==> src/rtl/rng_fifo.sv <==
// Prefetching show-ahead FIFO that drives the LFSR generator handshake and stocks WIDTH-bit random values.
// Latency: 5 cycles per value (IDLE, REQ, 3x WAIT); rd_data/valid/full are combinational from registered state.
// Backpressure: no request while count == DEPTH; with RNG_FIFO_REJECT_EN defined, values >= LIMIT are discarded.
module rng_fifo #(
    parameter int DEPTH   = 8,
    parameter int WIDTH   = 4,
    parameter int LIMIT   = 10,
    parameter int TIMEOUT = 15
) (
    input  logic                   clock,
    input  logic                   nrst,
    input  logic                   run,
    output logic                   en_rng,
    input  logic                   done,
    input  logic [15:0]            rng_in,
    input  logic                   rd_en,
    output logic [WIDTH-1:0]       rd_data,
    output logic                   valid,
    output logic                   full,
    output logic [$clog2(DEPTH):0] count,
    output logic                   err
);
    localparam int PW = $clog2(DEPTH);
    localparam int CW = PW + 1;
    localparam int TW = $clog2(TIMEOUT);
    localparam logic [CW-1:0] DEPTH_C   = CW'(DEPTH);
    localparam logic [TW-1:0] WAIT_LAST = TW'(TIMEOUT - 1);

    typedef enum logic [1:0] {
        ST_IDLE = 2'd0,
        ST_REQ  = 2'd1,
        ST_WAIT = 2'd2
    } state_t;

    state_t           state;
    logic [TW-1:0]    wait_cnt;
    logic [WIDTH-1:0] mem [DEPTH];
    logic [PW-1:0]    wr_ptr;
    logic [PW-1:0]    rd_ptr;
    logic [WIDTH-1:0] cap;
    logic             accept;
    logic             push;
    logic             pop;
    logic             unused_rng;

    assign cap        = rng_in[WIDTH-1:0];
    assign unused_rng = ^rng_in;

`ifdef RNG_FIFO_REJECT_EN
    assign accept = (32'(cap) < 32'(LIMIT));
`else
    logic unused_limit;
    assign unused_limit = (LIMIT != 0);
    assign accept       = 1'b1;
`endif

    // A request is only issued below DEPTH and reads only shrink count, so push never overflows.
    assign push = (state == ST_WAIT) && done && accept;
    assign pop  = rd_en && (count != '0);

    always_ff @(posedge clock) begin
        if (!nrst) begin
            state    <= ST_IDLE;
            en_rng   <= 1'b0;
            err      <= 1'b0;
            wait_cnt <= '0;
        end else begin
            case (state)
                ST_IDLE: begin
                    if (run && (count < DEPTH_C)) begin
                        state  <= ST_REQ;
                        en_rng <= 1'b1;
                    end
                end
                ST_REQ: begin
                    en_rng   <= 1'b0;
                    wait_cnt <= '0;
                    state    <= ST_WAIT;
                end
                ST_WAIT: begin
                    if (done) begin
                        state <= ST_IDLE;
                    end else if (wait_cnt == WAIT_LAST) begin
                        err   <= 1'b1;
                        state <= ST_IDLE;
                    end else begin
                        wait_cnt <= wait_cnt + 1'b1;
                    end
                end
                default: begin
                    state  <= ST_IDLE;
                    en_rng <= 1'b0;
                end
            endcase
        end
    end

    always_ff @(posedge clock) begin
        if (!nrst) begin
            wr_ptr <= '0;
            rd_ptr <= '0;
            count  <= '0;
        end else begin
            if (push) wr_ptr <= wr_ptr + 1'b1;
            if (pop)  rd_ptr <= rd_ptr + 1'b1;
            if (push && !pop) begin
                count <= count + 1'b1;
            end else if (pop && !push) begin
                count <= count - 1'b1;
            end
        end
    end

    always_ff @(posedge clock) begin
        if (nrst && push) mem[wr_ptr] <= cap;
    end

    assign valid   = (count != '0);
    assign full    = (count == DEPTH_C);
    assign rd_data = valid ? mem[rd_ptr] : '0;

endmodule

==> config.mk <==
export PLATFORM = ihp-sg13g2
export DESIGN_NAME = rng_fifo
export DESIGN_NICKNAME = d
export VERILOG_FILES = /design/src/rtl/rng_fifo.sv
export SDC_FILE = /design/constraint.sdc
export NUM_CORES = 1
export LEC_CHECK = 0
export BUFFER_PORTS_ARGS = -buffer_cell sg13g2_buf_2
export CORE_MARGIN = 20
export CORE_UTILIZATION = 45
export CTS_BUF_LIST = sg13g2_buf_8
export CTS_CLUSTER_DIAMETER = 60
export DETAILED_ROUTE_END_ITERATION = 12
export PLACE_DENSITY = 0.66
export REMOVE_ABC_BUFFERS = 1
export SYNTH_ARGS = -nofsm -noshare
export SYNTH_HDL_FRONTEND = slang
export SYNTH_SLANG_ARGS = --single-unit
==> constraint.sdc <==
create_clock -name clock -period 2.8 [get_ports clock]
set_input_delay 0.56 -clock clock [delete_from_list [all_inputs] [get_ports clock]]
set_output_delay 0.56 -clock clock [all_outputs]
set_load 0.01 [all_outputs]
==> results of run 1 <==
## cells in the final DEF, fill, tap and decap left out, drive strengths merged, types with 8 or more instances in the layout
master | Yosys | layout
dfrbpq | 53 | 53
tiehi | 1 | 53
mux2 | 36 | 36
buf | 5 | 33
and2 | 15 | 15
inv | 8 | 11
nand2b | 9 | 9
a21oi | 9 | 9
mux4 | 8 | 8
nand2 | 8 | 8
xnor2 | 8 | 8
nor2b | 8 | 8
## final timing paths
kind,endpoint,cells past startpoint
worst min register to register,en_rng$_SDFFE_PN0P_,2
worst min-delay path,en_rng$_SDFFE_PN0P_,2
worst max register to register,count[1]$_SDFFE_PN0P_,5
worst max-delay path,rd_data[2],4
## worst max-delay path: stages (launching register included)
cell and delay [ps]:
dfrbpq_1 460, mux4_1 340, nand2b_1 50, a21oi_1 80, buf_2 110
## cell usage after synthesis, types with 2 or more instances
cell type,instances
inv_1,7
dfrbpq_1,53
nand4_1,3
nor3_2,3
nand2b_1,9
nand3_1,5
and4_1,2
and2_1,15
buf_1,3
nor2_1,5
nor2_2,2
a21oi_1,9
xnor2_1,8
o21ai_1,2
buf_2,2
nor4_2,5
nand2_1,8
mux4_1,8
nand3b_1,3
mux2_1,36
nor2b_1,7
## sequential cells by signal (all words and copies together), names as in the netlist, named ones only
| name | flops |
|---|---|
| rd_ptr | 3 |
| err | 1 |
| en_rng | 1 |
| mem | 32 |
| state | 2 |
| wait_cnt | 4 |
| wr_ptr | 3 |
| count | 4 |
## cell families after synthesis
| logic type | count (synthesis) | synth area share |
|---|---|---|
| AND/OR/NAND/NOR | 71 | 0.160 |
| flip-flops | 53 | 0.559 |
| multiplexers | 44 | 0.206 |
| AO/OA/AOI/OAI | 14 | 0.0297 |
| buffers and inverters | 13 | 0.0184 |
| XOR/XNOR | 8 | 0.0250 |
| other | 1 | 0.00156 |
## power by group through the flow
stage                     Combinational [W]  Sequential (W)  Clock [W]
after floorplan                    0.000166         0.00114          0
after global placement             0.000257         0.00115          0
after detailed placement           0.000260         0.00115          0
after CTS                          0.000262         0.00114   0.000436
after global routing               0.000287         0.00115   0.000467
final                              0.000259         0.00114   0.000422
## metal layers
metal / vias to the layer above / global-route usage / part of all wire
Metal3: 15 / 0.0783 / 0.43
Metal2: 637 / 0.134 / 0.55
Metal5: - / 0 / 0
Metal1: 889 / - / -
Metal4: 0 / 0 / 0.015
## metrics by stage
step | std cells | hold slack (ps) | instance area, um^2 | power (W)
2_1_floorplan | 251 | 285 | 4980 | 0.00131
3_3_place_gp | 275 | 290 | 5190 | 0.00141
3_5_place_dp | 275 | 291 | 5190 | 0.00141
4_1_cts | 287 | 299 | 5420 | 0.00184
5_1_grt | 287 | 316 | 5420 | 0.00190
6_report | 287 | 300 | 5420 | 0.00182
## final cells by class
| type | count | area (um^2) |
|---|---|---|
| Fill cell | 550 | 4530 |
| Sequential cell | 53 | 2600 |
| Multi-Input combinational cell | 137 | 1960 |
| Tie cell | 53 | 385 |
| Clock buffer | 9 | 212 |
| Timing Repair Buffer | 24 | 210 |
| Inverter | 8 | 45.4 |
| Clock inverter | 3 | 16.3 |
==> impl_metrics.json, run 1 <==
{
  "finalHoldViolCount": 0,
  "firstDrtPassIters": 4,
  "cts.sinks": 53,
  "drt_iter0_drc": 73,
  "clkPwrFrac": 0.232,
  "p_int_w": 0.00147,
  "place_congestion": 0.498,
  "grt_pass1_vias": 1772,
  "drc_errors": 0,
  "hold_path.class": "register to register",
  "holdBufCountCts": 0,
  "comb_power_share": 0.142,
  "postCtsResizedCells": 0,
  "die_w_um": 142,
  "wl_per_cell_um": 23.9,
  "cts_setup_buffers": 0,
  "fin_skew_ps": 1.45,
  "track_usage": 0.0514,
  "cts_tree": "built",
  "cp-start-kind": "register",
  "die_area_um2": 20100,
  "yosysTopAreaCellShare": 0.559,
  "metal3_length_um": 2940,
  "hold_start": "en_rng$_SDFFE_PN0P_",
  "drive_gt1_frac": 0.143,
  "final_core_util": 0.545,
  "fin_nets": 307,
  "insertion_delay_ps": 180,
  "clock.fmax_mhz": 559,
  "reg2reg_slack_ps": 1510,
  "root_buffer": "buf_8",
  "post-route-period-util": 0.639,
  "rsz0062_at_grt": "false",
  "cp_max_fo": 8,
  "fp.dieH_um": 142,
  "r2r-start": "state[1]$_SDFFE_PN0P_",
  "outcome": "completed",
  "report.final.setup_viol": 0,
  "p_seq_frac": 0.626,
  "n_tap_cell": 0,
  "io_pins": 33,
  "p_leak_nw": 305,
  "synthFlopType": "dfrbpq_1",
  "dr_total_vias": 1541,
  "dp_slack_ps": 1110,
  "min_period_ps": 1790,
  "avgSynthCellArea_um2": 22.8,
  "vdd_drop_max_mv": 2.66,
  "synth.cell_area_um2": 4650,
  "antenna_cells": 0,
  "yosys_warnings": 1,
  "switching_share": 0.195,
  "clockBufferDepth": 2,
  "drv_slew": 0,
  "cp-end-kind": "output port",
  "core-area_um2": 9950,
  "hpwl_um": 5080,
  "synth_cell_types": 30,
  "synth-seq-cells": 53,
  "slew_headroom": 0.825,
  "drv_cap": 0,
  "grt_max_degree": 9,
  "crit_required_ps": 2240,
  "antenna_found_initial": 0,
  "clk_pin_slew_ps": 30,
  "grt_pass1_wl_um": 10900,
  "h-tree-depth": 3,
  "setup_slack_ps": 1010,
  "start_util": 0.467,
  "wl_metal2_um": 3800,
  "overflow": 0,
  "cts_buffers": 9,
  "area_growth_pct": 16.7,
  "fin_setup_tns_ps": 0,
  "tightest_slew_ps": 439,
  "yosys-top-cells-area": "dfrbpq_1 (56%), mux2_1 (14%), mux4_1 (6.6%), and2_1 (2.9%), xnor2_1 (2.5%)",
  "dr_wl_metal4_um": 105,
  "p_sw_w": 0.000355,
  "portBuffers": 20,
  "p_per_area_nw_per_um2": 336,
  "viasPerCell": 5.37,
  "rows": 26,
  "drv_fanout": 0,
  "ant_nets": 0,
  "totalWireLength_um": 6850,
  "synth.largest_area_cell": "dfrbpq_1",
  "synthCells": 204,
  "critPathKind": "register to output port",
  "worstPathArrival_ps": 1230,
  "synth_seq_area_share": 0.559
}
Note: power is estimated with default switching activity, not from simulation.
==> run 2, diff against run 1 <==
clock period = 1.7 ns   (was 2.8 ns; I/O delays follow)
==> run 2 against run 1 <==
Global-route usage is 0.21 points lower. Highest routed layer unchanged. Wire length is 2.8% lower. Utilization hardly changed. Clock power is 63% higher. Register-to-register slack worse by 1100 ps. Design area hardly changed. Clock-buffer cell count stayed put. Flip-flop and latch count stayed put. Largest power group unchanged. Non-clock buffer count stayed put. Clock skew is 0.52 ps higher.
==> impl_metrics.json, run 2 (synthesis gave the netlist of run 1 again) <==
{
  "p_seq_frac": 0.628,
  "setup_slack_ps": 248,
  "finalHoldViolCount": 0,
  "report.final.setup_viol": 0,
  "cts_buffers": 9,
  "grt_max_degree": 9,
  "holdBufCountCts": 0,
  "cpMostUsedCell": "buf_2",
  "h-tree-depth": 3,
  "fp.dieH_um": 142,
  "comb_power_share": 0.142,
  "clk_pin_slew_ps": 30,
  "min_period_ps": 1450,
  "overflow": 0,
  "final_core_util": 0.545,
  "max_flop_register": "mem",
  "fin_nets": 307,
  "crit_chain": "buf_2 > mux4_1 > nand2b_1 > a21oi_1 > buf_2",
  "critPathKind": "register to output port",
  "grt_pass1_wl_um": 10800,
  "dp_slack_ps": 226,
  "rows": 26,
  "crit_path_max_incr_delay_ps": 300,
  "area_growth_pct": 16.8,
  "postCtsResizedCells": 0,
  "hold_path.class": "register to register",
  "crit_family": "buffers and inverters",
  "final_cell_mix": "dfrbpq_1 (53), tiehi (53), mux2_1 (36)",
  "clkPwrFrac": 0.229,
  "switching_share": 0.192,
  "crit_path_top_delay_cell": "mux4_1",
  "cp-start-kind": "register",
  "track_usage": 0.0492,
  "tightest_slew_ps": 355,
  "core-area_um2": 9950,
  "outcome": "completed",
  "start_util": 0.467,
  "largest_reg_flops": 32,
  "cts.sinks": 53,
  "dr_total_vias": 1525,
  "cts_setup_buffers": 0,
  "fin_skew_ps": 1.96,
  "drc_errors": 0,
  "totalWireLength_um": 6660,
  "p_leak_nw": 308,
  "antenna_found_initial": 0,
  "die_w_um": 142,
  "drv_cap": 0,
  "io_pins": 33,
  "root_buffer": "buf_8",
  "place_congestion": 0.498,
  "drv_fanout": 0,
  "largestRegisters": "mem x32, count x4, wait_cnt x4",
  "vdd_drop_max_mv": 6.41,
  "hpwl_um": 5000,
  "worstPathArrival_ps": 1110,
  "n_tap_cell": 0,
  "clock.fmax_mhz": 689,
  "insertion_delay_ps": 170,
  "post-route-period-util": 0.854,
  "p_per_area_nw_per_um2": 552,
  "portBuffers": 20,
  "fin_setup_tns_ps": 0,
  "cp-end-kind": "output port",
  "drv_slew": 0,
  "crit_required_ps": 1360,
  "rsz0062_at_grt": "false",
  "p_int_w": 0.00242,
  "p_sw_w": 0.000576,
  "cts_tree": "built",
  "slew_headroom": 0.858,
  "clockBufferDepth": 2,
  "drive_gt1_frac": 0.146,
  "cp_max_fo": 8,
  "viasPerCell": 5.31,
  "drt_iter0_drc": 51,
  "firstDrtPassIters": 4,
  "path_buf_inv": 2,
  "ant_nets": 0,
  "grt_pass1_vias": 1724,
  "die_area_um2": 20100,
  "wl_per_cell_um": 23.2,
  "antenna_cells": 0
}
## run 2: stage by stage
stage                     instances  hold WS [ps]  total power (W)  instance area, um^2
after CTS                       287           313          0.00302                 5430
after global routing            287           326          0.00312                 5430
final                           287           306          0.00299                 5430
after detailed placement        275           304          0.00233                 5200
after floorplan                 251           285          0.00216                 4980
after global placement          275           289          0.00232                 5200
## run 2: power groups by stage
| stage | Clock [W] | Combinational (W) | Sequential, W |
|---|---|---|---|
| floorplan | 0 | 0.000274 | 0.00188 |
| global placement | 0 | 0.000423 | 0.00190 |
| detailed placement | 0 | 0.000432 | 0.00190 |
| CTS | 0.000705 | 0.000434 | 0.00188 |
| global route | 0.000753 | 0.000476 | 0.00189 |
| finish | 0.000686 | 0.000426 | 0.00188 |
## run 2: final cells by class
class	instances	area [um^2]
clock buffer	9	212
sequential	53	2600
inverter	8	45.4
clock inverter	3	16.3
multi-input combinational	137	1960
tie	53	385
fill	538	4530
timing repair buffer	24	212
## run 2: final timing paths
path | startpoint | slack [ps] | cells past startpoint | to
worst max register to register | state[0]$_SDFFE_PN0P_ | 450 | 5 | count[1]$_SDFFE_PN0P_
worst min-delay path | en_rng$_SDFFE_PN0P_ | 310 | 2 | en_rng$_SDFFE_PN0P_
worst min register to register | en_rng$_SDFFE_PN0P_ | 310 | 2 | en_rng$_SDFFE_PN0P_
worst max-delay path | register | 250 | 5 | rd_data[2]
## run 2: metal layers
metal	track usage	routed length [um]
Metal5	0	0
Metal4	0	49
Metal3	0.0756	2880
Metal2	0.128	3730
## run 2: worst register-to-register path, stage by stage, from the launching register on
cell	delay [ps]
dfrbpq_1	220
nand3b_1	280
buf_1	220
and3_1	140
a22oi_1	110
mux2_1	180
==> run 3, diff against run 2 <==
BUFFER_PORTS_ARGS = not set   (was -buffer_cell sg13g2_buf_2)
DONT_BUFFER_PORTS = 1   (was not set)
PLACE_DENSITY = not set   (was 0.66)
==> run 3 against run 2 <==
Sequential share of layout area is 1.8 points higher. Sequential power hardly changed. Clock power increased by 2%. Flip-flop and latch count did not move. Critical path type unchanged. Combinational power shrank 23%. Clock skew is 2.0 ps higher. Via count shrank 3.4%.
==> impl_metrics.json, run 3 (synthesis gave the netlist of run 1 again) <==
{
  "clkPwrFrac": 0.239,
  "n_tap_cell": 0,
  "p_int_w": 0.00236,
  "clk_pin_slew_ps": 30,
  "track_usage": 0.0478,
  "fill_cells": 538,
  "fin_nets": 285,
  "die_area_um2": 20100,
  "crit_family": "multiplexers",
  "outcome": "completed",
  "cts.sinks": 53,
  "dp_cells": 253,
  "p_seq_frac": 0.649,
  "clockBufferDepth": 2,
  "fin_skew_ps": 4.01,
  "p_sw_w": 0.000555,
  "largestRegisters": "mem x32, count x4, wait_cnt x4",
  "grt_pass1_vias": 1583,
  "hold_path.class": "input port to register",
  "holdBufCountCts": 0,
  "viasPerCell": 5.56,
  "antenna_found_initial": 0,
  "drv_cap": 0,
  "insertion_delay_ps": 180,
  "clock.fmax_mhz": 743,
  "rsz0062_at_grt": "false",
  "dr_total_vias": 1473,
  "min_period_ps": 1350,
  "drive_gt1_frac": 0.0830,
  "switching_share": 0.190,
  "max_flop_register": "mem",
  "cts_setup_buffers": 0,
  "finalHoldViolCount": 0,
  "slew_headroom": 0.854,
  "wl_per_cell_um": 24.5,
  "die_w_um": 142,
  "comb_power_share": 0.113,
  "crit_required_ps": 1360,
  "largest_reg_flops": 32,
  "root_buffer": "buf_8",
  "grt_pass1_wl_um": 10100,
  "hpwl_um": 4750,
  "vdd_drop_max_mv": 5.33,
  "grt_max_degree": 23,
  "area_growth_pct": 12.5,
  "p_per_area_nw_per_um2": 558,
  "final_core_util": 0.525,
  "crit_chain": "buf_2 > mux4_1 > nand2b_1 > a21oi_1",
  "io_pins": 33,
  "cp-start-kind": "register",
  "totalWireLength_um": 6490,
  "post-route-period-util": 0.792,
  "ant_nets": 0,
  "p_leak_nw": 320,
  "critPathKind": "register to output port",
  "drv_fanout": 0,
  "crit_path_top_delay_cell": "mux4_1",
  "rows": 26,
  "start_util": 0.467,
  "worstPathArrival_ps": 1010,
  "cts_buffers": 9,
  "path_buf_inv": 1,
  "drv_slew": 0,
  "firstDrtPassIters": 4,
  "postCtsResizedCells": 0,
  "fin_cells": 265,
  "drt_iter0_drc": 79,
  "cp-end-kind": "output port",
  "overflow": 0,
  "final_cell_mix": "dfrbpq_1 (53), tiehi (53), mux2_1 (36)",
  "tightest_slew_ps": 366,
  "reg2reg_slack_ps": 410,
  "cp_max_fo": 8,
  "fp.dieH_um": 142,
  "core-area_um2": 9950,
  "fin_setup_tns_ps": 0,
  "antenna_cells": 0,
  "cts_tree": "built",
  "portBuffers": 0,
  "crit_path_max_incr_delay_ps": 300,
  "place_congestion": 0.493,
  "report.final.setup_viol": 0,
  "h-tree-depth": 3,
  "drc_errors": 0
}
[run 3: cell count changes in the layout (fill, tap and decap cells not counted)]
cell   change
buf_1      -2
buf_2     -20
[run 3: through the flow]
| stage | total power [W] | setup WS [ps] | area [um^2] | hold slack [ps] |
|---|---|---|---|---|
| global placement | 0.00224 | 365 | 5000 | 303 |
| CTS | 0.00295 | 316 | 5230 | 244 |
| floorplan | 0.00216 | 404 | 4980 | 285 |
| global route | 0.00304 | 279 | 5230 | 224 |
| finish | 0.00292 | 354 | 5230 | 247 |
| detailed placement | 0.00225 | 339 | 5000 | 310 |
[run 3: path summary, 6_finish.rpt]
check,start,cells past startpoint,to
worst min register to register,wait_cnt[1]$_SDFFE_PN0P_,2,wait_cnt[1]$_SDFFE_PN0P_
worst max-delay path,register,4,rd_data[0]
worst min-delay path,nrst,1,wr_ptr[1]$_SDFFE_PN0P_
worst max register to register,count[0]$_SDFFE_PN0P_,5,count[1]$_SDFFE_PN0P_
[run 3: cell type report]
| class | instances | area (um^2) | share of cell area |
|---|---|---|---|
| flip-flops and latches | 53 | 2600 | 0.497 |
| tie cells | 53 | 385 | 0.0736 |
| clock inverters | 3 | 16.3 | 0.00312 |
| inverters | 8 | 45.4 | 0.00867 |
| clock buffers | 9 | 212 | 0.0406 |
| repair buffers | 2 | 16.3 | 0.00312 |
| multi-input cells | 137 | 1960 | 0.374 |
[run 3: metal layers]
layer,GRT usage,wire [um]
Metal3,0.0762,2920
Metal4,0,58
Metal5,0,0
Metal2,0.120,3520
[run 3: power groups by stage]
| stage | Sequential [W] | Clock [W] | Combinational (W) |
|---|---|---|---|
| finish | 0.00189 | 0.000697 | 0.000329 |
| CTS | 0.00190 | 0.000719 | 0.000337 |
| global route | 0.00191 | 0.000767 | 0.000369 |
| floorplan | 0.00188 | 0 | 0.000274 |
| detailed placement | 0.00191 | 0 | 0.000336 |
| global placement | 0.00191 | 0 | 0.000332 |
